[src/rtl/esn_pkg.sv]
// Shared definitions for the integer ESN reservoir pipeline: default formats,
// MAC FSM state encoding and the rescale/saturate helper.
package esn_pkg;

    localparam int ESN_DATA_W = 32;
    localparam int ESN_FRAC   = 16;

    // Working widths of the saturation helper; callers sign-extend into / slice out of these.
    localparam int SAT_ACC_W  = 160;
    localparam int SAT_VAL_W  = 64;

    typedef enum logic [3:0] {
        S_IDLE  = 4'b0001,
        S_ISSUE = 4'b0010,
        S_DRAIN = 4'b0100,
        S_DONE  = 4'b1000
    } state_e;

    typedef struct packed {
        logic                        sat;
        logic signed [SAT_VAL_W-1:0] val;
    } sat_res_t;

    function automatic sat_res_t sat_to_width(input logic signed [SAT_ACC_W-1:0] acc,
                                              input int unsigned                 frac,
                                              input int unsigned                 data_w);
        logic signed [SAT_ACC_W-1:0] r;
        logic signed [SAT_ACC_W-1:0] hi;
        logic signed [SAT_ACC_W-1:0] lo;
        sat_res_t                    res;
        r  = acc >>> frac;
        hi = $signed((SAT_ACC_W'(1) << (data_w - 1)) - SAT_ACC_W'(1));
        // In two's complement the most negative value is the complement of the most positive.
        lo = ~hi;
        res.sat = 1'b0;
        res.val = SAT_VAL_W'(r);
        if (r > hi) begin
            res.sat = 1'b1;
            res.val = SAT_VAL_W'(hi);
        end else if (r < lo) begin
            res.sat = 1'b1;
            res.val = SAT_VAL_W'(lo);
        end
        return res;
    endfunction

endpackage

[src/rtl/reservoir_mac_sat_shift.sv]
// Combinational arithmetic right shift by FRAC followed by a clamp to DATA_W,
// with a flag raised whenever the clamp engaged.
module sat_shift
    import esn_pkg::*;
#(
    parameter int ACC_W  = 68,
    parameter int DATA_W = ESN_DATA_W,
    parameter int FRAC   = ESN_FRAC
)(
    input  logic signed [ACC_W-1:0]  iAcc,
    output logic signed [DATA_W-1:0] oData,
    output logic                     oSat
);

    sat_res_t res;

    always_comb begin
        res = sat_to_width(SAT_ACC_W'(iAcc), $unsigned(FRAC), $unsigned(DATA_W));
    end

    assign oData = res.val[DATA_W-1:0];
    assign oSat  = res.sat;

    // Bits above DATA_W are pure sign extension once clamped.
    generate
        if (DATA_W < SAT_VAL_W) begin : g_hi
            logic unused_hi;
            assign unused_hi = ^res.val[SAT_VAL_W-1:DATA_W];
        end
    endgenerate

endmodule

[src/rtl/reservoir_mac.sv]
// Serial multiply-accumulate for one ESN reservoir neuron: bias plus LEN
// weighted terms read from 1-cycle memories, rescaled and saturated.
module reservoir_mac
    import esn_pkg::*;
#(
    parameter  int DATA_W = ESN_DATA_W,
    parameter  int LEN    = 8,
    parameter  int FRAC   = ESN_FRAC,
    localparam int ADDR_W = (LEN > 1) ? $clog2(LEN) : 1,
    localparam int ACC_W  = 2 * DATA_W + $clog2(LEN) + 1
)(
    input  logic                     iClk,
    input  logic                     iRst_n,
    input  logic                     iStart,
    input  logic signed [DATA_W-1:0] iBias,
    output logic        [ADDR_W-1:0] oAddr,
    input  logic signed [DATA_W-1:0] iX,
    input  logic signed [DATA_W-1:0] iW,
    output logic signed [DATA_W-1:0] oData,
    output logic                     oValid,
    output logic                     oBusy,
    output logic                     oSat
);

    state_e                     state_q, state_d;
    logic        [ADDR_W-1:0]   cnt_q, cnt_d;
    logic signed [ACC_W-1:0]    acc_q, acc_d;
    logic                       dvld_q, dvld_d;
    logic signed [DATA_W-1:0]   data_q, data_d;
    logic                       sat_q, sat_d;
    logic                       valid_q, valid_d;
    logic                       busy_q, busy_d;

    logic signed [2*DATA_W-1:0] prod;
    logic signed [DATA_W-1:0]   sat_data;
    logic                       sat_flag;
    logic                       last_addr;

    assign prod      = (2*DATA_W)'(iX) * (2*DATA_W)'(iW);
    assign last_addr = (cnt_q == ADDR_W'(LEN - 1));

    sat_shift #(
        .ACC_W  (ACC_W),
        .DATA_W (DATA_W),
        .FRAC   (FRAC)
    ) u_sat_shift (
        .iAcc  (acc_q),
        .oData (sat_data),
        .oSat  (sat_flag)
    );

    always_ff @(posedge iClk or negedge iRst_n) begin
        if (!iRst_n) begin
            state_q <= S_IDLE;
        end else begin
            state_q <= state_d;
        end
    end

    always_comb begin
        state_d = state_q;
        case (state_q)
            S_IDLE:  if (iStart) state_d = S_ISSUE;
            S_ISSUE: if (last_addr) state_d = S_DRAIN;
            S_DRAIN: state_d = S_DONE;
            S_DONE:  state_d = S_IDLE;
            default: state_d = S_IDLE;
        endcase
    end

    // dvld marks cycles where iX/iW carry the term addressed one cycle earlier.
    always_comb begin
        cnt_d   = cnt_q;
        acc_d   = acc_q;
        dvld_d  = (state_q == S_ISSUE);
        data_d  = data_q;
        sat_d   = sat_q;
        valid_d = 1'b0;
        busy_d  = busy_q;
        if (dvld_q) begin
            acc_d = acc_q + ACC_W'(prod);
        end
        case (state_q)
            S_IDLE: begin
                if (iStart) begin
                    acc_d  = ACC_W'(iBias) <<< FRAC;
                    cnt_d  = '0;
                    busy_d = 1'b1;
                end
            end
            S_ISSUE: begin
                cnt_d = last_addr ? '0 : cnt_q + ADDR_W'(1);
            end
            S_DONE: begin
                data_d  = sat_data;
                sat_d   = sat_flag;
                valid_d = 1'b1;
                busy_d  = 1'b0;
            end
            default: ;
        endcase
    end

    always_ff @(posedge iClk or negedge iRst_n) begin
        if (!iRst_n) begin
            cnt_q   <= '0;
            acc_q   <= '0;
            dvld_q  <= 1'b0;
            data_q  <= '0;
            sat_q   <= 1'b0;
            valid_q <= 1'b0;
            busy_q  <= 1'b0;
        end else begin
            cnt_q   <= cnt_d;
            acc_q   <= acc_d;
            dvld_q  <= dvld_d;
            data_q  <= data_d;
            sat_q   <= sat_d;
            valid_q <= valid_d;
            busy_q  <= busy_d;
        end
    end

    assign oAddr  = cnt_q;
    assign oData  = data_q;
    assign oValid = valid_q;
    assign oBusy  = busy_q;
    assign oSat   = sat_q;

endmodule

[config.mk]
export PLATFORM = asap7
export DESIGN_NAME = reservoir_mac
export DESIGN_NICKNAME = d
export VERILOG_FILES = /design/src/rtl/esn_pkg.sv /design/src/rtl/reservoir_mac_sat_shift.sv /design/src/rtl/reservoir_mac.sv
export SDC_FILE = /design/constraint.sdc
export NUM_CORES = 2
export LEC_CHECK = 0
export BUFFER_PORTS_ARGS = -buffer_cell BUFx2_ASAP7_75t_R
export CAP_MARGIN = 20
export CORE_MARGIN = 1.5
export CORE_UTILIZATION = 45
export CORNER = WC
export CTS_BUF_LIST = BUFx16f_ASAP7_75t_R
export DETAILED_ROUTE_END_ITERATION = 6
export GPL_ROUTABILITY_DRIVEN = 1
export PLACE_DENSITY_LB_ADDON = 0.25
export SLEW_MARGIN = 20
export SYNTH_ARGS = -nofsm -noshare
export SYNTH_HDL_FRONTEND = slang
export SYNTH_SLANG_ARGS = --single-unit
[constraint.sdc]
# times in ps, capacitances in fF
create_clock -name iClk -period 2790 [get_ports iClk]
set_clock_uncertainty 20 [all_clocks]
set_input_delay 418.5 -clock iClk [delete_from_list [all_inputs] [get_ports iClk]]
set_output_delay 418.5 -clock iClk [all_outputs]
set_load 5 [all_outputs]
==> run metrics <==
Antenna Diode Count 0; number of buffer and inverter instances along the worst setup path 11; first drt pass iteration count 4; average routed wire per standard cell 2.328 um; number of filler instances in the final layout 8013; pin count of the biggest net entering global routing 81; wire length of the first global-routing pass 24090 um; detailed placer's ending HPWL 13230 um; clock latency reported for the late side of the worst-skew pair 73 ps; routability congestion estimate 0.6123; vias in the first global route 44315; final worst path period share 0.7730; required time reported for the critical path endpoint 2828 ps; sequential element share of the synthesized area 0.06442; setup slack after layout 633.3 ps; Total Routing Usage GR 0.1106; highest-count cells in the layout ignoring fill and taps INVx1 (1914), FAx1 (1112), AND2x2 (973), NAND2x1 (256), XOR2x2 (219); Resized cells post-CTS 0; Tightest Hold Check Type flop to flop; number of H-tree branching levels 3; most common cell type on the critical path INVx1; Max-Slew Margin vs Limit 0.2125; hold violation count in the final report 0; crit-path max cell delay 129 ps; number of max-slew violations in the final report 0; RSZ-0062 raised after global routing no; die extent in x 41.10 um; area of the mapped netlist 653.2 um2; worst setup timing slack at the placement stage 505.2 ps; vertical die dimension 41.10 um; GRT Residual Overflow 0; sum of M3 wire segment lengths after detailed routing 8930 um; status completed; DRT antenna net count 0; wire length reported by the detailed router 15060 um; cell type with the highest aggregate area in the netlist FAx1; hold_buf cts 0; Final min period 2157 ps; TritonCTS clock tree done; synthesis-stage register bit count 111; max frequency 463.7 MHz; M4 routed wirelength 1076 um; Synth Instances 6091; share of the synthesized area in the top cell type 0.3475; Worst path top cell family by delay adder cells; cell with the largest stage delay on the worst path FAx1; core region area 1439 um2; number of buffers added on ports 136; number of standard-cell rows in the floorplan 140; cells taking the most area after synthesis FAx1 (35%), AND2x2 (13%), INVx1 (13%); initial standard-cell utilization of the core 0.4539; count of vias placed by the detailed router 43720; number of setup violations in the final report 0; Worst Max-Slew Pin Slew 252.0 ps; Area Overhead vs Synth 1.991%; critical path peak fanout 32; count of maximum capacitance violations 0; Crit. End Element flop; post-CTS setup repair buffer count 0; arrival time at the worst endpoint 2194 ps; Die Area 1689 um2; number of design rule violations left after detail routing 0; clock-pin transition on the worst setup and hold timing paths 19 ps; share of final-layout standard cells stronger than drive strength 1 0.3193; Top Layer Used M5; CTS root buf BUFx16f; commonest non-fill, non-tap cell in the layout INVx1; Via density 6.760; number of top-level design ports 137; Critical Setup Path Class input pin to flop; Avg Inst Size Synth 0.1072 um2; summed negative setup slack over all endpoints 0 ps; M2 WL 4673 um; buffer depth of the longest clock path 2; number of distinct standard cells referenced by the synthesized netlist 43; layout net count 7322; number of violations reported at the end of detailed-routing iteration 0 856; number of buffers created by CTS 9; number of sinks handled by clock tree synthesis 111; count of yosys warnings during synthesis 1; type of origin of the critical path input pin
[synthesized netlist by cell type, drive strengths merged]
library cell  count
AND2            973
AND3             75
AND4             21
AND5              8
AO21            196
AO211             3
AO22              5
AO221            12
AO222             1
AO31              2
AO32             15
AO33              1
AOI21            59
AOI211            4
AOI22             2
AOI221            2
BUF             331
DFFASRHQN       111
FA             1112
INV            1914
MAJ              88
NAND2           256
NAND3             2
NOR2            121
NOR3              4
OA21             81
OA211            47
OA22              2
OA31              3
OAI21            73
OAI22             1
OR2              70
OR3              46
OR4              10
OR5               3
TIEHI             1
XNOR2           216
XOR2            220
[final timing paths]
| kind | cells past startpoint | slack [ps] | to | from |
|---|---|---|---|---|
| setup / recovery | 33 | 633 | acc_q[65] | iX[31] |
| hold / removal | 1 | 64 | oSat | oSat |
| setup reg to reg | 26 | 1139 | acc_q[55] | acc_q[26] |
| hold reg to reg | 1 | 64 | oSat | oSat |
| max in group asynchronous | 4 | 2205 | acc_q[6] | iRst_n |
| min in group asynchronous | 1 | 337 | acc_q[65] | iRst_n |
[area by class of cell]
class                      instances  area, um2  share of cell area
multi-input combinational       3734      503.2              0.7553
clock buffer                       9      2.887            0.004333
sequential                       111      42.08             0.06316
inverter                        1914      83.73              0.1257
clock inverter                     7     0.5832           0.0008754
tap                              351      10.24             0.01536
timing repair buffer             230      18.66             0.02801
tie                              111      4.855            0.007288
[cells by family (layout without fill, tap and decap cells)]
group | count (synthesis) | after routing | synth area share
adders and majority gates | 1200 | 1200 | 0.3652
buffers and inverters | 2245 | 2160 | 0.1652
AOI/OAI and AO/OA | 509 | 509 | 0.08332
and+or+nand+nor | 1589 | 1589 | 0.2147
xor gates and xnor gates | 436 | 436 | 0.1071
DFF | 111 | 111 | 0.06442
other | 1 | 111 | 0.00006696
[layer usage]
| layer | up-vias | track usage |
|---|---|---|
| M4 | 203 | 0.01398 |
| M5 | 0 | 0.01604 |
| M6 | 0 | 0 |
| M7 | - | 0 |
| M1 | 14691 | - |
| M3 | 2194 | 0.2695 |
| M2 | 26632 | 0.2283 |
[metrics by stage]
stage,utilization,hold slack (ps),cell area (um2),std cells
2_1_floorplan,-,60.58,658.0,6201
3_3_place_gp,0.4587,64.07,660.1,6434
3_5_place_dp,0.4591,64.80,660.7,6440
4_1_cts,0.4615,64.69,664.1,6456
5_1_grt,0.4630,67.14,666.2,6467
6_report,0.4630,64.45,666.2,6467
[sequential cells by signal, summed over array words and instances, names as in the netlist]
signal and count:
oSat 1, oValid 1, state_q 4, acc_q 68, oAddr 3, dvld_q 1, oData 32, oBusy 1
Power is not shown: default switching activity piles up to over one toggle a cycle in this logic, so the estimate is an artifact.
